===== src/rtl/pulse_sched_pkg.sv =====
// rtl/pulse_sched_pkg.sv - shared state type and default sizing for the pulse scheduler
package pulse_sched_pkg;

  typedef enum logic [1:0] {
    IDLE  = 2'd0,
    PULSE = 2'd1,
    GAP   = 2'd2
  } state_t;

  localparam int N_CH_DEF  = 4;
  localparam int GAP_W_DEF = 4;

endpackage


===== src/rtl/pulse_sched_if.sv =====
// rtl/pulse_sched_if.sv - request/strobe bundle between requesters and the pulse scheduler
interface pulse_sched_if
  import pulse_sched_pkg::*;
#(
  parameter int N_CH  = N_CH_DEF,
  parameter int GAP_W = GAP_W_DEF
);
  localparam int CH_W = (N_CH > 1) ? $clog2(N_CH) : 1;

  logic              en;
  logic [GAP_W-1:0]  gap_cfg;
  logic [N_CH-1:0]   req_i;
  logic              pulse_o;
  logic [CH_W-1:0]   pulse_ch_o;
  logic [N_CH-1:0]   pending_o;
  logic              busy_o;
`ifdef PULSE_SCHED_OVF_EN
  logic              ovf_clr;
  logic [N_CH-1:0]   ovf_o;

  modport master (output en, gap_cfg, req_i, ovf_clr,
                  input  pulse_o, pulse_ch_o, pending_o, busy_o, ovf_o);
  modport slave  (input  en, gap_cfg, req_i, ovf_clr,
                  output pulse_o, pulse_ch_o, pending_o, busy_o, ovf_o);
`else
  modport master (output en, gap_cfg, req_i,
                  input  pulse_o, pulse_ch_o, pending_o, busy_o);
  modport slave  (input  en, gap_cfg, req_i,
                  output pulse_o, pulse_ch_o, pending_o, busy_o);
`endif

endinterface


===== src/rtl/pulse_sched_rr.sv =====
// rtl/pulse_sched_rr.sv - combinational round-robin picker over the pending vector
module pulse_sched_rr #(
  parameter int N_CH = 4,
  parameter int CH_W = 2
) (
  input  logic [N_CH-1:0] pending,
  input  logic [CH_W-1:0] ptr,
  output logic            valid,
  output logic [CH_W-1:0] grant
);

  logic [2*N_CH-1:0] dbl;
  logic [N_CH-1:0]   win;
  logic [CH_W:0]     sum;

  // Rotating a doubled copy puts ptr at bit 0, so the lowest set bit is the winner.
  always_comb begin
    dbl   = {pending, pending};
    win   = N_CH'(dbl >> ptr);
    valid = |pending;
    sum   = '0;
    for (int j = N_CH - 1; j >= 0; j--) begin
      if (win[j]) sum = {1'b0, ptr} + (CH_W + 1)'(j);
    end
    if (sum >= (CH_W + 1)'(N_CH)) grant = CH_W'(sum - (CH_W + 1)'(N_CH));
    else                           grant = sum[CH_W-1:0];
  end

endmodule


===== src/rtl/pulse_sched.sv =====
// rtl/pulse_sched.sv - round-robin one-strobe pulse scheduler; PULSE_SCHED_OVF_EN adds sticky overflow flags
module pulse_sched
  import pulse_sched_pkg::*;
#(
  parameter int N_CH  = N_CH_DEF,
  parameter int GAP_W = GAP_W_DEF
) (
  input logic        clk,
  input logic        reset,
  pulse_sched_if.slave bus
);

  localparam int CH_W = (N_CH > 1) ? $clog2(N_CH) : 1;

  state_t            state, state_n;
  logic [N_CH-1:0]   req_q, rise, pending, grant_vec;
  logic [CH_W-1:0]   ptr, pulse_ch, rr_grant, ptr_n;
  logic              rr_valid, grant_en;
  logic [GAP_W-1:0]  cnt;

  pulse_sched_rr #(.N_CH(N_CH), .CH_W(CH_W)) u_rr (
    .pending (pending),
    .ptr     (ptr),
    .valid   (rr_valid),
    .grant   (rr_grant)
  );

  assign rise      = bus.req_i & ~req_q;
  assign grant_en  = (state == IDLE) && bus.en && rr_valid;
  assign grant_vec = grant_en ? (N_CH'(1) << rr_grant) : '0;
  assign ptr_n     = (rr_grant == CH_W'(N_CH - 1)) ? '0 : rr_grant + 1'b1;

  always_ff @(posedge clk) begin
    if (reset) state <= IDLE;
    else       state <= state_n;
  end

  always_comb begin
    state_n = state;
    case (state)
      IDLE:    if (grant_en) state_n = PULSE;
      PULSE:   state_n = (bus.gap_cfg == '0) ? IDLE : GAP;
      GAP:     if (cnt == GAP_W'(1)) state_n = IDLE;
      default: state_n = IDLE;
    endcase
  end

  always_comb begin
    bus.pulse_o = (state == PULSE);
    bus.busy_o  = (state != IDLE);
  end

  // req_q resets high so a request held through reset does not count as an edge.
  always_ff @(posedge clk) begin
    if (reset) begin
      req_q    <= '1;
      pending  <= '0;
      ptr      <= '0;
      cnt      <= '0;
      pulse_ch <= '0;
    end else begin
      req_q   <= bus.req_i;
      pending <= (pending & ~grant_vec) | rise;
      if (grant_en) begin
        pulse_ch <= rr_grant;
        ptr      <= ptr_n;
      end
      if (state == PULSE)    cnt <= bus.gap_cfg;
      else if (state == GAP) cnt <= cnt - 1'b1;
    end
  end

  assign bus.pulse_ch_o = pulse_ch;
  assign bus.pending_o  = pending;

`ifdef PULSE_SCHED_OVF_EN
  logic [N_CH-1:0] ovf;

  always_ff @(posedge clk) begin
    if (reset) ovf <= '0;
    else       ovf <= (ovf & ~{N_CH{bus.ovf_clr}}) | (rise & pending & ~grant_vec);
  end

  assign bus.ovf_o = ovf;
`endif

endmodule


===== src/flat_wrapper.sv =====
// flat-port wrapper written by rule: the top's interface ports become plain ports
module pulse_sched_flat import pulse_sched_pkg::*;
#(
  parameter int N_CH  = N_CH_DEF,
  parameter int GAP_W = GAP_W_DEF
)
  (clk, reset, bus_en, bus_gap_cfg, bus_req_i, bus_pulse_o, bus_pulse_ch_o, bus_pending_o, bus_busy_o);
  pulse_sched_if #(.N_CH(N_CH), .GAP_W(GAP_W)) bus_i ();
  input logic clk;
  input logic reset;
  input wire logic [$bits(bus_i.en)-1:0] bus_en;
  input wire logic [$bits(bus_i.gap_cfg)-1:0] bus_gap_cfg;
  input wire logic [$bits(bus_i.req_i)-1:0] bus_req_i;
  output wire logic [$bits(bus_i.pulse_o)-1:0] bus_pulse_o;
  output wire logic [$bits(bus_i.pulse_ch_o)-1:0] bus_pulse_ch_o;
  output wire logic [$bits(bus_i.pending_o)-1:0] bus_pending_o;
  output wire logic [$bits(bus_i.busy_o)-1:0] bus_busy_o;
  assign bus_i.en = bus_en;
  assign bus_i.gap_cfg = bus_gap_cfg;
  assign bus_i.req_i = bus_req_i;
  assign bus_pulse_o = bus_i.pulse_o;
  assign bus_pulse_ch_o = bus_i.pulse_ch_o;
  assign bus_pending_o = bus_i.pending_o;
  assign bus_busy_o = bus_i.busy_o;
  pulse_sched #(.N_CH(N_CH), .GAP_W(GAP_W)) u_core (.clk(clk), .reset(reset), .bus(bus_i));
endmodule

===== config.mk =====
export PLATFORM = asap7
export DESIGN_NAME = pulse_sched_flat
export DESIGN_NICKNAME = d
export VERILOG_FILES = /design/src/rtl/pulse_sched_pkg.sv /design/src/rtl/pulse_sched_if.sv /design/src/rtl/pulse_sched_rr.sv /design/src/rtl/pulse_sched.sv /design/src/flat_wrapper.sv
export SDC_FILE = /design/constraint.sdc
export NUM_CORES = 1
export LEC_CHECK = 0
export BUFFER_PORTS_ARGS = -buffer_cell BUFx2_ASAP7_75t_R
export CAP_MARGIN = 20
export CORE_MARGIN = 1.2
export CORE_UTILIZATION = 40
export CORNER = TC
export CTS_CLUSTER_DIAMETER = 30
export CTS_CLUSTER_SIZE = 14
export DETAILED_ROUTE_END_ITERATION = 8
export PLACE_DENSITY_LB_ADDON = 0.3
export SLEW_MARGIN = 10
export SYNTH_ARGS = -nofsm -noshare
export SYNTH_HDL_FRONTEND = slang
export SYNTH_SLANG_ARGS = --single-unit

===== constraint.sdc =====
# times in ps, capacitances in fF
create_clock -name clk -period 500 [get_ports clk]
set_clock_uncertainty 5 [all_clocks]
set_input_delay 50 -clock clk [delete_from_list [all_inputs] [get_ports clk]]
set_output_delay 50 -clock clk [all_outputs]
set_load 1 [all_outputs]

===== asap7_excerpts/config.mk =====
# From asap7/config.mk (excerpt)
# The design's config.mk overrides what is set with ?=.
export DONT_USE_CELLS          = *x1p*_ASAP7* *xp*_ASAP7*
export DONT_USE_CELLS          += SDF* ICG*
export MIN_ROUTING_LAYER       ?= M2
export MIN_CLK_ROUTING_LAYER   ?= M4
export MAX_ROUTING_LAYER       ?= M7

===== asap7_excerpts/tech.lef =====
# From asap7/lef/asap7_tech_1x_201209.lef (excerpt)
LAYER M1
  TYPE ROUTING ;
  DIRECTION VERTICAL ;
  PITCH 0.036 ;
  WIDTH 0.018 ;
END M1
LAYER M2
  TYPE ROUTING ;
  DIRECTION HORIZONTAL ;
  WIDTH 0.018 ;
  PITCH 0.045 0.036 ;
END M2
LAYER M3
  TYPE ROUTING ;
  DIRECTION VERTICAL ;
  PITCH 0.036 ;
  WIDTH 0.018 ;
END M3
LAYER M4
  TYPE ROUTING ;
  DIRECTION HORIZONTAL ;
  PITCH 0.048 ;
  WIDTH 0.024 ;
END M4
LAYER M5
  TYPE ROUTING ;
  DIRECTION VERTICAL ;
  PITCH 0.048 ;
  WIDTH 0.024 ;
END M5
LAYER M6
  TYPE ROUTING ;
  DIRECTION HORIZONTAL ;
  PITCH 0.064 ;
  WIDTH 0.032 ;
END M6
LAYER M7
  TYPE ROUTING ;
  DIRECTION VERTICAL ;
  PITCH 0.064 ;
  WIDTH 0.032 ;
  TYPE ROUTING ;
  DIRECTION VERTICAL ;
END M7
# From asap7/lef/asap7sc7p5t_28_R_1x_220121a.lef (excerpt)
SITE asap7sc7p5t
  CLASS CORE ;
  SIZE 0.054 BY 0.270 ;
END asap7sc7p5t

===== asap7_excerpts/setRC.tcl =====
# From asap7/setRC.tcl (excerpt)
# kohm/um and fF/um, for estimates until the routed wires are extracted.
set_layer_rc -layer M2 -resistance 4.62311E-02 -capacitance 1.84542E-01
set_layer_rc -layer M3 -resistance 3.63251E-02 -capacitance 1.53955E-01
set_layer_rc -layer M4 -resistance 2.03083E-02 -capacitance 1.89434E-01
set_layer_rc -layer M5 -resistance 1.93005E-02 -capacitance 1.71593E-01
set_layer_rc -layer M6 -resistance 1.18619E-02 -capacitance 1.76146E-01
set_layer_rc -layer M7 -resistance 1.25311E-02 -capacitance 1.47030E-01
set_wire_rc -signal -resistance 3.23151E-02 -capacitance 1.73323E-01
set_wire_rc -clock -resistance 5.13971E-02 -capacitance 1.44549E-01

===== asap7_excerpts/cells.lib =====
/* Parts of the Liberty data used for synthesis and timing (excerpt, values as in the source).
   Cells: for some kinds of gate, the type with the most instances after synthesis of the first run.
   It also covers part of the worst setup path after layout of the first run. Some of that path's
   arcs have their delay table, with only the index points near the path's slews and loads. The
   other tables are samples, cut to their first index points. All files have the units and
   conditions of the first. Other cells, attributes and tables are omitted. */
/* asap7/lib/NLDM/asap7sc7p5t_INVBUF_RVT_TT_nldm_220122.lib.gz */
library (asap7sc7p5t_INVBUF_RVT_TT_nldm_211120) {
  delay_model : table_lookup;
  capacitive_load_unit (1,ff);
  leakage_power_unit : "1pW";
  time_unit : "1ps";
  voltage_unit : "1V";
  nom_temperature : 25;
  nom_voltage : 0.7;
  operating_conditions (PVT_0P7V_25C) {
    process : 1;
    temperature : 25;
    voltage : 0.7;
  }
  lu_table_template (delay_template_7x7_x1) {
    variable_1 : input_net_transition;
    variable_2 : total_output_net_capacitance;
  }
  cell (BUFx2_ASAP7_75t_R) {
    area : 0.0729;
    pin (Y) {
      direction : output;
      function : "A";
      timing () {
        related_pin : "A";
        timing_sense : positive_unate;
        timing_type : combinational;
        cell_fall (delay_template_7x7_x1) {
          index_1 ("10, 20");
          index_2 ("1.44, 2.88");
          values ( \
            "20.1543, 23.2247", \
            "23.8343, 26.8191" \
          );
        }
      }
    }
    pin (A) {
      direction : input;
      capacitance : 0.534279;
    }
  }
  cell (INVx1_ASAP7_75t_R) {
    area : 0.04374;
    leakage_power () {
      value : 51.1588;
    }
    pin (Y) {
      direction : output;
      function : "!A";
      timing () {
        related_pin : "A";
        timing_sense : negative_unate;
        timing_type : combinational;
        cell_fall (delay_template_7x7_x1) {
          index_1 ("40, 80");
          index_2 ("1.44, 2.88, 5.76");
          values ( \
            "17.8226, 24.5832, 35.049", \
            "23.7179, 33.1966, 47.1425" \
          );
        }
      }
    }
    pin (A) {
      direction : input;
      capacitance : 0.619928;
    }
  }
}
/* asap7/lib/NLDM/asap7sc7p5t_SEQ_RVT_TT_nldm_220123.lib */
library (asap7sc7p5t_SEQ_RVT_TT_nldm_220123) {
  lu_table_template (delay_template_7x7) {
    variable_1 : input_net_transition;
    variable_2 : total_output_net_capacitance;
  }
  power_lut_template (passive_power_template_7x1) {
    variable_1 : input_transition_time;
  }
  cell (DFFHQNx1_ASAP7_75t_R) {
    area : 0.2916;
    leakage_power () {
      value : 229.737;
    }
    pin (QN) {
      direction : output;
      function : "IQN";
      timing () {
        related_pin : "CLK";
        timing_sense : non_unate;
        timing_type : rising_edge;
        cell_rise (delay_template_7x7) {
          index_1 ("20, 40");
          index_2 ("2.88, 5.76, 11.52");
          values ( \
            "64.6866, 77.9935, 101.628", \
            "70.0953, 83.3979, 107.046" \
          );
        }
      }
    }
    pin (CLK) {
      direction : input;
      capacitance : 0.474736;
      internal_power () {
        when : "(!D * !QN)";
        fall_power (passive_power_template_7x1) {
          index_1 ("5, 10, 20");
          values ( \
            "0.573837, 0.570405, 0.564506" \
          );
        }
      }
    }
    pin (D) {
      direction : input;
      capacitance : 0.558822;
    }
    ff (IQN,IQNN) {
      clocked_on : "CLK";
      next_state : "!D";
    }
  }
}
/* asap7/lib/NLDM/asap7sc7p5t_SIMPLE_RVT_TT_nldm_211120.lib.gz */
library (asap7sc7p5t_SIMPLE_RVT_TT_nldm_211120) {
  lu_table_template (delay_template_7x7_x1) {
    variable_1 : input_net_transition;
    variable_2 : total_output_net_capacitance;
  }
  cell (AND2x2_ASAP7_75t_R) {
    area : 0.08748;
    leakage_power () {
      value : 149.786;
    }
    pin (Y) {
      direction : output;
      function : "(A * B)";
      timing () {
        related_pin : "A";
        timing_sense : positive_unate;
        timing_type : combinational;
        cell_fall (delay_template_7x7_x1) {
          index_1 ("10, 20, 40");
          index_2 ("1.44, 2.88");
          values ( \
            "21.725, 24.9537", \
            "25.4196, 28.5315", \
            "32.0602, 35.2617" \
          );
        }
      }
    }
    pin (A) {
      direction : input;
      capacitance : 0.483326;
    }
    pin (B) {
      direction : input;
      capacitance : 0.526322;
    }
  }
}

# After elaboration in Yosys (flattened, before gate mapping)
# Cells that the tools add are included.
classes:
  n_reduce_logical: 8
  n_addsub: 6
  n_lt_le_gt_ge: 1
  eq_ne: 6
  shift: 2
  bitwise: 5
  n_mux: 13
ops:
  columns: ["op", "n"]
  rows:
  - ["3-bit two-way mux", 4]
  - ["4-bit two-way mux", 3]
  - ["2-bit two-way mux", 5]
  - ["4-bit AND", 2]
  - ["4-bit NOT", 2]
  - ["8-bit by 2-bit right shift with 4-bit output", 1]
  - ["2-bit by 2-bit adder with 3-bit output, second input constant", 2]
  - ["2-bit one-hot mux with 3 select lines", 1]
  - ["2-bit == test, second input constant", 2]
  - ["4-bit by 1-bit == test with 1-bit output, second input constant", 1]
  - ["4-bit logical NOT", 1]
  - ["2-bit by 1-bit != test with 1-bit output, second input constant", 2]
  - ["4-bit OR", 1]
  - ["2-bit nonzero test", 2]
  - ["4-bit OR reduction", 1]
  - ["1-bit by 2-bit << shifter with 4-bit output, first input constant", 1]
  - ["4-bit by 1-bit subtractor with 4-bit output, second input constant", 1]
  - ["2-bit by 1-bit adder with 3-bit output, second input constant", 1]
  - ["3-bit greater-or-equal comparator, second input constant", 1]
  - ["2-bit by 1-bit adder with 2-bit output, second input constant", 1]
  - ["2-bit by 1-bit == test with 1-bit output, second input constant", 1]
  - ["1-bit logical AND", 2]
  - ["2-bit logical NOT", 1]
  - ["2-bit AND reduction", 1]
  - ["2-bit by 1-bit subtractor with 2-bit output, second input constant", 1]
word_totals:
  output_inout_bits: 8
  wordCells: 47
  reg_bits: 18
  in_bits: 11

# Depth between registers and ports, before layout
# Gate-level depths: netlist of the first run.
depth:
  depth_word: 12
  ltp_mapped: 6
  mapped_depth_nobuf: 5

# Modules after synthesis
# Synthesis of the first run repeated with hierarchy kept, for this count alone.
hier_totals:
  hier_cells: 115
  hier_area_um2: 14.157
modules_own_cells:
  columns: ["mod", "cells_per_inst", "n_inst", "area_per_inst_um2", "seq_area_each_um2"]
  rows:
  - ["pulse_sched", 100, 1, 12.830, 5.249]
  - ["pulse_sched_rr", 15, 1, 1.327, 0.000]

# Worst setup path before layout of the first run
# OpenSTA, ideal clock, no wires.
synth_path:
  kind: "register -> register"
  from: "register u_core.pending[3], in the netlist u_core.bus.pending_o[3]"
  to: "register u_core.ptr[1]"
  setup_time_ps: 20.1
  required_time_ps: 474.9
  stages_incl_launch_ff: 5
  period_less_slack_ps: 227.1
  t_arrival_ps: 202.0
  n_path_buf: 0
  path_slack_ps: 272.9
  path_cell_list: "DFFHQNx1 -> AND4x1 -> NOR3x1 -> NAND3x1 -> OA211x2"
synth_via:
  elab_chain_len: 9
  word_cells_on_any_way: 13
  cone_classes: "add/sub (2); order compare (1); eq/ne (1); shift (1); mux (6); reduce/logical (2)"
synth_lines:
  columns: ["element", "line_no", "rtl"]
  rows:
  - ["start: declaration", "pulse_sched.sv:16", "logic [N_CH-1:0] req_q, rise, pending, grant_vec;"]
  - ["start signal: assignment", "pulse_sched.sv:63", "pending <= (pending & ~grant_vec) | rise;"]
  - ["8-bit by 2-bit right shift with 4-bit output", "pulse_sched_rr.sv:19", "win = N_CH'(dbl >> ptr);"]
  - ["3-bit two-way mux (4 in a row)", "pulse_sched_rr.sv:23", "if (win[j]) sum = {1'b0, ptr} + (CH_W + 1)'(j);"]
  - ["3-bit greater-or-equal comparator / 2-bit by 1-bit subtractor with 2-bit output (equally long branches)", "pulse_sched_rr.sv:25", "if (sum >= (CH_W + 1)'(N_CH)) grant = CH_W'(sum - (CH_W + 1)'(N_CH));"]
  - ["2-bit two-way mux", "pulse_sched_rr.sv:25", null]
  - ["2-bit by 1-bit adder with 2-bit output / 2-bit == test (equally long branches)", "pulse_sched.sv:31", "assign ptr_n = (rr_grant == CH_W'(N_CH - 1)) ? '0 : rr_grant + 1'b1;"]
  - ["2-bit two-way mux", "pulse_sched.sv:31", null]
  - ["end signal: assignment", "pulse_sched.sv:66", "ptr <= ptr_n;"]
  - ["end: declaration", "pulse_sched.sv:17", "logic [CH_W-1:0] ptr, pulse_ch, rr_grant, ptr_n;"]
# Several ways; a longest one is shown, not always the timed one.
# A chain may end at the register's enable or synchronous reset.

# Worst setup path in the final report of the first run
layout_path:
  from: "register u_core.state[0]"
  to: "output bus_pulse_o"
layout_via:
  elab_chain_len: 1
layout_lines:
  columns: ["element", "line_no", "rtl"]
  rows:
  - ["start: declaration", "pulse_sched.sv:15", "state_t state, state_n;"]
  - ["start signal: assignment", "pulse_sched.sv:35", "else state <= state_n;"]
  - ["2-bit by 1-bit == test with 1-bit output", "pulse_sched.sv:49", "bus.pulse_o = (state == PULSE);"]
  - ["end: declaration", "flat_wrapper.sv:14", "output wire logic [$bits(bus_i.pulse_o)-1:0] bus_pulse_o;"]
# Every way passes these cells.

# The excerpt's cells in the synthesized netlist of the first run
synth_cell_usage:
  columns: ["cell_type", "n", "total_area_um2"]
  rows:
  - ["DFFHQNx1", 18, 5.249]
  - ["INVx1", 11, 0.481]
  - ["AND2x2", 8, 0.700]
  - ["BUFx2", 1, 0.073]
  - ["types not in the excerpt (24)", 64, 6.940]
  - ["all cells", 102, 13.443]

# Cell delays on the worst setup path of the routed design of the first run
# With extracted wires. A load is pins plus wire; the timer also models wire resistance, so a delay can differ from the table's value at that load.
layout_launch:
  kind: "register -> output"
  launch_clock_arrival_ps: 45.0
layout_path_arcs:
  columns: ["cell_type", "arc", "edge_in_out", "wire_delay_in_ps", "input_transition_ps", "load_cap_fF", "cell_delay_ps", "out_arrival_ps"]
  rows:
  - ["DFFHQNx1", "CLK -> QN", "rise -> rise", 0.0, 32.3, 7.03, 86.1, 131.1]
  - ["INVx1", "A -> Y", "rise -> fall", 0.7, 73.9, 2.71, 30.7, 162.6]
  - ["AND2x2", "A -> Y", "fall -> fall", 0.2, 35.5, 2.22, 32.2, 195.0]
  - ["BUFx2", "A -> Y", "fall -> fall", 0.1, 15.2, 1.17, 21.5, 216.5]
layout_path_end:
  t_arrival_ps: 216.6
  required_time_ps: 445.0
  path_slack_ps: 228.4

==> results list, run 1 <==
- The run finished with clean final reports.
- The clock passes through at most 2 buffers.
- Top-count cell post-synth: DFFHQNx1
- Setup repair after global routing left no endpoint under its margin.
- The number of antenna diodes in the final layout is 0.
- After clock tree synthesis, the clock-pin slew on the worst setup and hold paths is 32 ps.
* Core Area: 30.9 um2
- Once the clock tree was built, the setup fixing pass inserted 0 buffers.
- Subtracting the final worst setup slack from the clock period gives 272 ps.
* Filler Cells Inserted: approximately 170
* Switching power: ~37 uW
* Share of cells above drive strength 1: 0.413
- Row generation in the floorplan step produced 20 rows.
* Startpoint of the worst hold path: bus_req_i[3]
- Setup violations remaining at the end of the flow were counted as 0.
* DRC violations left: 0
- Worst setup EP type: primary output
* Final cycle utilization of the critical path: 0.543
- In the global route stage, M4 resource usage came out at 0.0189.
- Buffers placed on the I/O ports in this run total 18.
- The number of gates resized after CTS was 0.
- The number of pins with negative max-slew slack in the final report came to 0.
- CTS tree: done
* Cell count after synthesis: just over 100
* Final cell area excluding filler cells: 16.0 um2
- In this run the count of I/O pins placed on the die edge is 19.
- First-pass GRT wire length: 395 um
- TritonCTS created 3 clock buffers.
* Source of the worst register-to-register timing path: u_core.state[1]$_SDFFE_PP0P_
- The worst setup path is launched from a register.
- Total grt overflow: 0
- HPWL after DPL: 185 um
- Average wire per standard cell: 1.46 um
- Clock Sinks: 18
- Traced cell by cell, the critical path runs through INVx1 > AND2x2 > BUFx2.
- After synthesis the cells add up to 13.4 um2.
- After synthesis, the share of flip-flops with an asynchronous set or reset is 0.
* Footprint of the flip-flops and latches: 5.25 um2
* Portion of total power attributed to sequential cells: 0.491
- Wire length on M3: 106 um
- Wire length on M2: 86 um
- Yosys top cell by area: DFFHQNx1
- Layout-stage area growth over the synthesis result: 18.7%
- Lkg Pwr: 0.0129 uW
- Across the run, the number of max-cap violations was 0.
* Post-DRT Antenna Nets: 0
* Type of the most critical hold path: in -> reg
- M2 track demand over resource in global routing: 0.0957
- After layout, the design draws a total of ~120 uW.
* Ratio of total power to cell area: about 7300 nW/um2
- Hold buffer count at cts: 0
- Yosys attributes the largest share of cell area to DFFHQNx1 (39%), AND2x2 (5.2%), NOR2x1 (4.6%), OA211x2 (4.3%), AO21x1 (3.9%).
* Classification of the worst setup path: reg -> out
- Of the total power, the share spent switching nets is 0.314.
- Sum of negative setup slack: 0 ps
* Netlist cell types: 28
- The largest single stage delay on the critical path is 86 ps.
- Peak Freq: 3680 MHz
- Once placement finished, the instance area stood at 15.6 um2.
- For the pin with the worst max-slew slack, the measured transition is 103 ps.
- The via count of the first global-routing pass was 937.
- Clock latency on the worst-skew pair, taken at its later pin, is around 45 ps.
- Global route hottest layer: M2
* Top post-synthesis cells by count: DFFHQNx1 (18), INVx1 (11), AND2x2 (8), NOR2x1 (7)
- Across every metal layer, demand over resource in global routing totals 0.0450.
- Number of flip-flops and latches in the synthesized netlist: 18
* Largest driver fanout on the critical path: 7
* Cell internal pwr: 79.8 uW
- Pin count of the biggest net entering global routing: 14
* Starting density of the core: 0.435
- Worst Setup SP: u_core.state[0]$_SDFFE_PP0P_
- On the critical path, the stage with the largest delay is an instance of DFFHQNx1.
- Starting DRC count in detailed routing: 23
- Dominant synthesized flop cell: DFFHQNx1
- Of the total power, combinational logic draws 0.307.
* Die Span Y: 8.20 um
- Number of iterations in the first detailed-routing pass: 4
- Number of nets at the end of the flow: 133
- Synth top area share: 0.390
- Required time at the worst-slack endpoint: around 450 ps
* Number of hold-slack violations in the final timing report: 0
- The number of nets handed over by synthesis was 113.
* Area of the die: 67.2 um2
- Die width: 8.20 um
- At the end of routability-driven placement, the weighted congestion stood at 0.465.
- Clock network fraction of total power: 0.202
* Sequential cell area fraction in the yosys report: 0.390
* Clk Tree Root Cell: BUFx2
* Mean area per synthesized cell: 0.132 um2
- Via-to-Cell Ratio: 6.17
* CTS H-tree lvls: 1
- Total length of routed M4 wires: 26 um
- M3 layer usage reported by global route: 0.0817
- VDD sags by at most about 3.3 mV.
- The routed design has 235 um of wire.
- The multi-input combinational cells in the finished layout cover a total of between 7 and 8 um2.
* Routed vias: 994
- Slew Limit Headroom: 0.679
- For this run, the number of Yosys warnings is 1.
- Signal arrival time at the worst endpoint: 217 ps
per-layer routing:
layer | share of wire | vias to the layer above
M4 | 0.11 | 19
M1 | - | 392
M6 | 0 | 0
M7 | 0 | -
M2 | 0.37 | 507
M3 | 0.45 | 76
M5 | 0.068 | 0
kinds of logic (layout without fill, tap and decap cells):
family / count (synthesis) / count (layout) / share of synthesized area
DFF: 18 / 18 / 0.390
buffers and inverters: 16 / 35 / 0.0672
and+or+nand+nor: 38 / 38 / 0.269
xor gates and xnor gates: 3 / 3 / 0.0358
AOI/OAI and AO/OA: 27 / 27 / 0.238
cell usage in the layout, fill, tap and decap left out, drive strengths merged, types with 5 or more instances in the layout:
master | netlist | layout
AND2 | 8 | 8
OA211 | 5 | 5
NOR2 | 7 | 7
OR2 | 5 | 5
AO21 | 6 | 6
BUF | 3 | 22
NAND2 | 7 | 7
INV | 13 | 13
DFFHQN | 18 | 18
sequential cells by signal, indices dropped and copies added (netlist names):
register               cells
u_core.bus.pending_o       4
u_core.cnt                 4
u_core.req_q               4
u_core.bus.pulse_ch_o      2
u_core.ptr                 2
u_core.state               2
power by group through the flow:
stage               Sequential [uW]  Clock, uW  Combinational [uW]
CTS                            57.2       24.0                35.9
detailed placement             59.0          0                35.8
global route                   57.8       25.4                37.8
global placement               59.1          0                35.5
finish                         57.2       23.5                35.8
floorplan                      57.1          0                31.2
layout make-up:
cell class	instances	area share
Tap cell	40	0.0731
Multi-Input combinational cell	68	0.457
Timing Repair Buffer	18	0.0823
Sequential cell	18	0.329
Inverter	13	0.0375
Clock buffer	4	0.0210
path summary, 6_finish.rpt:
| path | slack, ps | to | cells past startpoint |
|---|---|---|---|
| worst max-delay path | 228 | bus_pulse_o | 3 |
| worst min-delay path | 19 | u_core.req_q[3]$_SDFF_PP1_ | 2 |
| worst max register to register | 246 | u_core.ptr[1]$_SDFFE_PP0P_ | 5 |
| worst min register to register | 49 | u_core.bus.pending_o[0]$_SDFF_PP0_ | 1 |
metrics by stage:
step	cells	worst slack [ps]	hold WS, ps	utilization
2_1_floorplan	102	273	51.2	-
3_3_place_gp	157	256	51.7	0.505
3_5_place_dp	157	253	52.5	0.505
4_1_cts	161	227	18.0	0.516
5_1_grt	161	218	16.5	0.516
6_report	161	228	19.1	0.516
worst max-delay path: cells and delay by family (launching register included):
kind | cells | cell delay (ps)
AND/OR/NAND/NOR | 1 | 32
buffers and inverters | 2 | 52
flip-flops | 1 | 86
Note: power is estimated with default switching activity, not from simulation.
==> run 2, diff against run 1 <==
==> constraint.sdc (replaced) <==
# times in ps, capacitances in fF
create_clock -name clk -period 240 [get_ports clk]
set_clock_uncertainty 5 [all_clocks]
set_input_delay 24 -clock clk [delete_from_list [all_inputs] [get_ports clk]]
set_output_delay 24 -clock clk [all_outputs]
set_load 1 [all_outputs]
==> results list, run 2 (synthesis results as in run 1) <==
- Run status: finished, final reports clean (unchanged)
* Final cycle utilization of the critical path: 0.997
- The total core area is 30.9 um2 (unchanged).
- The power density over the cells was 14700 nW/um2 (was 7300 nW/um2).
- Starting DRC count in detailed routing: 25 (was 23)
* Most common cell after layout, fill and taps aside: BUFx2 (unchanged)
- Ordered cell list for the critical path: BUFx3 > AND2x4 > AO221x1 > OR3x1 > AO21x1 > AO32x1 (was INVx1 > AND2x2 > BUFx2)
- Clk Tree Root Cell: BUFx2 (unchanged)
- The kind of end point of the critical path is a register (was primary output).
- Measured slew at the worst slew-check pin: 54.8 ps (was 103 ps)
* Routed vias: 1044 (was 994)
- Cell with the largest stage delay on the worst path: DFFHQNx1 (unchanged)
- The worst slew margin relative to its limit is 0.829 (was 0.679).
* Portion of total power attributed to sequential cells: 0.453 (was 0.491)
* Max-cap check violation count: 0 (unchanged)
* Buf/Inv on CP: 1 (was 2)
- DRC violations left: 0 (unchanged)
* Switching power: 79.2 uW (was 36.6 uW)
- The share of final-layout standard cells stronger than drive strength 1 came to 0.481 (was 0.413).
- Critical path depth: 6 (was 3)
* Routability congestion estimate from global placement: 0.497 (was 0.465)
- Starting density of the core: 0.435 (unchanged)
- Top-level I/O count: 19 (unchanged)
* Peak Freq: 4180 MHz
- First-pass GRT wire length: 415 um (was 395 um)
* CTS Buf Count: 3 (unchanged)
* Startpoint type of the worst setup path: register (unchanged)
* Number of buffers on the longest clock path: 2 (unchanged)
* Number of cells on the worst reg-to-reg path: 6 (was 5)
- Number of pins with negative max-slew slack in the final report: 0 (unchanged)
* Clock-pin slew reported for the worst setup and hold paths after clock tree synthesis: 31 ps (was 32 ps)
- The total iterations of the first detailed-routing run came to 2 (was 4).
- The combinational share of power was 0.359 (was 0.307).
- The final non-filler cell area is 17.3 um2 (was 16.0 um2).
- Post-DRT Antenna Nets: 0 (unchanged)
- CTS H-tree lvls: 1 (unchanged)
- The number of setup violations in the final report is 0 (unchanged).
* Pin count of the biggest net entering global routing: 13 (was 14)
- Die width: 8.20 um (unchanged)
- The die outline area is 67.2 um2 (unchanged).
- IR drop worst, VDD: 8.57 mV (was 3.29 mV)
- Via-to-Cell Ratio: 5.97 (was 6.17)
- The filler cell count in the final layout was 172 (was 173).
- Standard cell area after detailed placement: 16.2 um2 (was 15.6 um2)
- Number of hold-slack violations in the final timing report: 0 (unchanged)
- The clock period could shrink to between 200 and 250 ps.
* Worst skew pair latency: 45 ps (about the same)
- The row count came to 20 (unchanged).
- Required time at the worst-slack endpoint: 282 ps (was 445 ps)
- Kind of cell with the highest combined delay on the critical path: compound AO/OA/AOI/OAI gates (was flip-flops)
- The overall routed net length came to 248 um (was 235 um).
* Signal arrival time at the worst endpoint: 281 ps (was 217 ps)
- Top library cells by usage in the layout, fill and taps aside: BUFx2 (25), DFFHQNx1 (18), INVx1 (11) (was BUFx2 (21), DFFHQNx1 (18), INVx1 (11))
* Sum of negative setup slack: 0 ps (unchanged)
- Die Span Y: 8.20 um (unchanged)
- The total track usage came to 0.0471 (was 0.0450).
* Footprint of the multi-input gates: 7.48 um2 (was 7.29 um2)
- Average wire per standard cell: 1.42 um (was 1.46 um)
- # port buffers: 18 (unchanged)
- Largest driver fanout on the critical path: 4 (was 7)
- The leftover overflow at the end of global routing is 0 (unchanged).
- Antenna diode instance count: 0 (unchanged)
- Number of nets at the end of the flow: 147 (was 133)
- Clock Sinks: 18 (unchanged)
- HPWL after DPL: 194 um (was 185 um)
- The switching share of power is 0.312 (was 0.314).
- The hold-critical path depth is 3 (was 2).
- CTS tree: done (unchanged)
* Delay contributed by the slowest stage of the critical path: 67 ps (was 86 ps)
- The internal power of the cells is 175 uW (was 79.8 uW).
- The portion of total power attributed to the clock network was 0.189 (was 0.202).
- The type of the worst min-delay path is in -> reg (unchanged).
- The storage element area came to 5.25 um2 (unchanged).
- RSZ-0062 raised after global routing: true (was false).
- The synthesis-to-layout area growth came to 28.7% (was 18.7%).
- Via count of the first global-routing pass: 1007 (was 937)
- The class of the most critical setup path is reg -> reg (was reg -> out).
- The static power due to leakage is 0.0150 uW (was 0.0129 uW).
run 2: power by group through the flow:
stage                     clock network (uW)  logic (uW)  registers (uW)
after floorplan                            0        65.0             119
after global placement                     0        83.6             119
after detailed placement                   0        83.9             119
after CTS                               49.0        86.0             115
after global routing                    52.1        95.9             116
final                                   47.9        91.1             115
run 2: tightest hold or removal path: stages:
cell and delay (ps):
BUFx2 14, BUFx3 26, AOI21x1 11
run 2: routing by layer:
layer,wire length [um],up-vias,GRT usage,share of wire
M4,18,19,0.0244,0.073
M6,0,0,0,0
M7,0,-,0,0
M3,118,53,0.0906,0.48
M1,-,419,-,-
M5,15,0,0.0202,0.060
M2,95,553,0.0965,0.38
run 2: area by class of cell:
class / instances / share of cell area
Tap cell: 40 / 0.0674
Sequential cell: 18 / 0.303
Clock buffer: 4 / 0.0194
Timing Repair Buffer: 32 / 0.143
Multi-Input combinational cell: 68 / 0.432
Inverter: 13 / 0.0345
run 2: metrics by stage:
step,instances,total power [uW],util,hold WS (ps),setup WS (ps)
after floorplan,102,184,-,29.7,12.9
final,175,254,0.560,8.82,0.714
after global placement,164,203,0.525,47.6,5.78
after CTS,173,250,0.548,7.62,1.48
after global routing,175,264,0.560,7.09,-6.09
after detailed placement,164,203,0.525,47.6,3.69
run 2: repair_timing:
item / in CTS / in global routing
resized for setup: 0 / 2
setup buffers: 1 / 2
endpoints found under the setup margin: 1 / 6
hold buffers: 4 / 0
pin swaps: 0 / 3
endpoints found under the hold margin: 6 / 0
run 2: final timing paths:
kind	from	endpoint	slack, ps
setup reg to reg	u_core.bus.pending_o[3]$_SDFF_PP0_	u_core.bus.pending_o[2]$_SDFF_PP0_	0.7
hold / removal	reset	u_core.state[1]$_SDFFE_PP0P_	9
setup / recovery	u_core.bus.pending_o[3]$_SDFF_PP0_	u_core.bus.pending_o[2]$_SDFF_PP0_	0.7
hold reg to reg	u_core.req_q[0]$_SDFF_PP1_	u_core.bus.pending_o[0]$_SDFF_PP0_	51
==> run 3, diff against run 2 <==
==> constraint.sdc (replaced) <==
# times in ps, capacitances in fF
create_clock -name clk -period 260 [get_ports clk]
set_clock_uncertainty 5 [all_clocks]
set_input_delay 26 -clock clk [delete_from_list [all_inputs] [get_ports clk]]
set_output_delay 26 -clock clk [all_outputs]
set_load 1 [all_outputs]
==> results list, run 3 (synthesis results as in run 1) <==
- The logic depth of the worst register-to-register path came to 4 (was 6).
- In the finished design, the share of the clock period the worst path needs comes to 0.938.
- Filler Cells Inserted: 155 (was 172)
- The storage element area was 5.25 um2 (unchanged).
* Worst Setup SP: u_core.state[0]$_SDFFE_PP0P_ (was u_core.bus.pending_o[3]$_SDFF_PP0_)
* Number of pins with negative max-slew slack in the final report: 0 (unchanged)
- The worst IR drop on VDD was 7.49 mV (was 8.57 mV).
- Min cycle time layout: ~240 ps
* Pin count of the biggest net entering global routing: 13 (unchanged)
- CTS H-tree lvls: 1 (unchanged)
- The overall routed net length was 239 um (was 248 um).
* Footprint of the multi-input gates: 7.29 um2 (was 7.48 um2)
- The vertical die dimension is 8.20 um (unchanged).
- The M3 wire length is 112 um (was 118 um).
- The wire length of the first global-routing pass was 416 um (was 415 um).
- Ordered cell list for the critical path: BUFx3 > INVx1 > AND2x2 > BUFx2 (was BUFx3 > AND2x4 > AO221x1 > OR3x1 > AO21x1 > AO32x1).
- The endpoint of the most critical register-to-register path is u_core.ptr[0]$_SDFFE_PP0P_ (was u_core.bus.pending_o[2]$_SDFF_PP0_).
* Count of standard-cell rows: 20 (unchanged)
* Number of nets at the end of the flow: 141 (was 147)
* CTS tree: done (unchanged)
* Core Util, Final: 0.537 (was 0.560)
- Ratio of total power to cell area: 13700 nW/um2 (was 14700 nW/um2)
- The critical path data arrival time is 213 ps (was 281 ps).
* Clock Sinks: 18 (unchanged)
* Hold path depth: 3 (unchanged)
* Via count of the first global-routing pass: 1005 (was 1007)
* Cell with the largest stage delay on the worst path: DFFHQNx1 (unchanged)
* Portion of total power attributed to sequential cells: 0.474 (was 0.453)
- Run status: finished, final reports clean (unchanged).
- The startpoint of the worst register-to-register path was u_core.bus.pending_o[3]$_SDFF_PP0_ (unchanged).
* Total grt overflow: 0 (unchanged)
* Top library cells by usage in the layout, fill and taps aside: BUFx2 (25), DFFHQNx1 (18), INVx1 (11) (unchanged)
* Slew Limit Headroom: 0.815 (was 0.829)
- The kind of end point of the critical path is a primary output (was register).
- The count of max-cap constraint violations is 0 (unchanged).
- The mean routed wirelength per cell came to 1.41 um (was 1.42 um).
- Worst skew pair latency: 46 ps (was 45 ps)
- Clock network fraction of total power: 0.197 (was 0.189)
- The number of I/O port buffers was 18 (unchanged).
- Share of cells above drive strength 1: 0.450 (was 0.481)
- Classification of the worst setup path: reg -> out (was reg -> reg)
- Kind of cell with the highest combined delay on the critical path: buffers and inverters (was compound AO/OA/AOI/OAI gates)
- Startpoint of the worst hold path: reset (unchanged)
- The combinational share of power is 0.329 (was 0.359).
* Sum of negative setup slack: 0 ps (unchanged)
- The count of pins on the block boundary was 19 (unchanged).
- The type of origin of the critical path is a register (unchanged).
* CTS Buf Count: 3 (unchanged)
* End point of the worst hold path: u_core.state[1]$_SDFFE_PP0P_ (unchanged)
* Number of hold-slack violations in the final timing report: 0 (unchanged)
- For this run, the top clock speed supported by timing is 4100 MHz.
* Switching power: 70.8 uW (was 79.2 uW)
- Number of iterations in the first detailed-routing pass: 2 (unchanged)
- Clock-pin slew reported for the worst setup and hold paths after clock tree synthesis: 32 ps (was 31 ps)
* Cell internal pwr: 156 uW (was 175 uW)
- Lkg Pwr: 0.0138 uW (was 0.0150 uW)
- The number of setup violations in the final report came to 0 (unchanged).
- Wire length on M2: 91 um (was 95 um)
- Measured slew at the worst slew-check pin: 59.3 ps (was 54.8 ps)
* Most common cell after layout, fill and taps aside: BUFx2 (unchanged)
- Aggregate global-route resource usage: 0.0481 (was 0.0471)
* Routed vias: 985 (was 1044)
- The worst stage delay on the critical path came to 68 ps (was 67 ps).
- RSZ-0062 raised after global routing: false (was true).
- Routability congestion estimate from global placement: 0.479 (was 0.497)
* Number of buffers on the longest clock path: 2 (unchanged)
* Die width: 8.20 um (unchanged)
- Largest driver fanout on the critical path: 6 (was 4)
* Slack of the worst reg-to-reg path: 22 ps (was 0.7 ps)
* Post-DRT Antenna Nets: 0 (unchanged)
- Starting DRC count in detailed routing: 23 (was 25)
- DRC violations left: 0 (unchanged)
- The clock tree root driver cell is BUFx2 (unchanged).
* Type of the most critical hold path: in -> reg (unchanged)
- The detailed placement HPWL was 195 um (was 194 um).
- The synthesis-to-layout area growth was 23.4% (was 28.7%).
- The total core area came to 30.9 um2 (unchanged).
- Area of the die: 67.2 um2 (unchanged)
- The worst path required time is 229 ps (was 282 ps).
* Switching power share of the total: 0.312 (about the same)
* Antenna diode instance count: 0 (unchanged)
- The number of vias per cell came to 5.83 (was 5.97).
- Starting density of the core: 0.435 (unchanged)
- The wire length on M4 was 19 um (was 18 um).
- Buf/Inv on CP: 3 (was 1)
-- run 3: cell types whose count changed in the layout (fill, tap and decap cells not counted) --
cell	before	now
NOR3x2	1	0
AND2x2	7	8
BUFx3	10	4
NOR3x1	0	1
AND2x4	1	0
-- run 3: metal layers --
layer | part of all wire | vias up | GRT usage
M1 | - | 408 | -
M3 | 0.47 | 53 | 0.0953
M7 | 0 | - | 0
M5 | 0.063 | 0 | 0.0234
M6 | 0 | 0 | 0
M4 | 0.079 | 18 | 0.0207
M2 | 0.38 | 506 | 0.0968
-- run 3: how the worst max path moves through the flow --
stage | endpoint | cells past startpoint
4_1_cts | bus_pulse_o | 4
5_1_grt | bus_pulse_o | 4
2_1_floorplan | u_core.ptr[1]$_SDFFE_PP0P_ | 4
3_5_place_dp | u_core.ptr[1]$_SDFFE_PP0P_ | 4
3_3_place_gp | u_core.ptr[1]$_SDFFE_PP0P_ | 4
6_report | bus_pulse_o | 4
-- run 3: final cells by class --
cell class | instances | share of cell area
Tap cell | 40 | 0.0703
Multi-Input combinational cell | 68 | 0.439
Timing Repair Buffer | 26 | 0.118
Sequential cell | 18 | 0.316
Clock buffer | 4 | 0.0202
Inverter | 13 | 0.0360
-- run 3: stage by stage --
step | setup WS (ps) | total power (uW) | cell area [um2] | hold WS [ps] | std cells
6_report | 16.1 | 227 | 16.6 | 10.2 | 169
2_1_floorplan | 32.9 | 170 | 13.4 | 31.7 | 102
3_3_place_gp | 25.4 | 184 | 16.0 | 50.0 | 161
4_1_cts | 16.2 | 228 | 16.6 | 9.26 | 169
5_1_grt | 7.78 | 235 | 16.6 | 9.97 | 169
3_5_place_dp | 23.3 | 185 | 16.0 | 50.2 | 161
-- run 3: repair_timing --
item	in CTS	in global routing
hold buffers	4	0
gates resized for setup	0	0
endpoints found under the hold margin	6	0
setup buffers	0	0
-- run 3: worst min-delay path, stage by stage --
cell and delay, ps:
BUFx2 14, BUFx3 25, AOI21x1 11
-- run 3: power groups by stage --
stage          sequential, uW  combinational, uW  clock [uW]
2_1_floorplan             110               60.0           0
3_3_place_gp              111               72.9           0
3_5_place_dp              111               73.4           0
4_1_cts                   108               74.7        45.7
5_1_grt                   108               78.9        48.1
6_report                  108               74.5        44.6
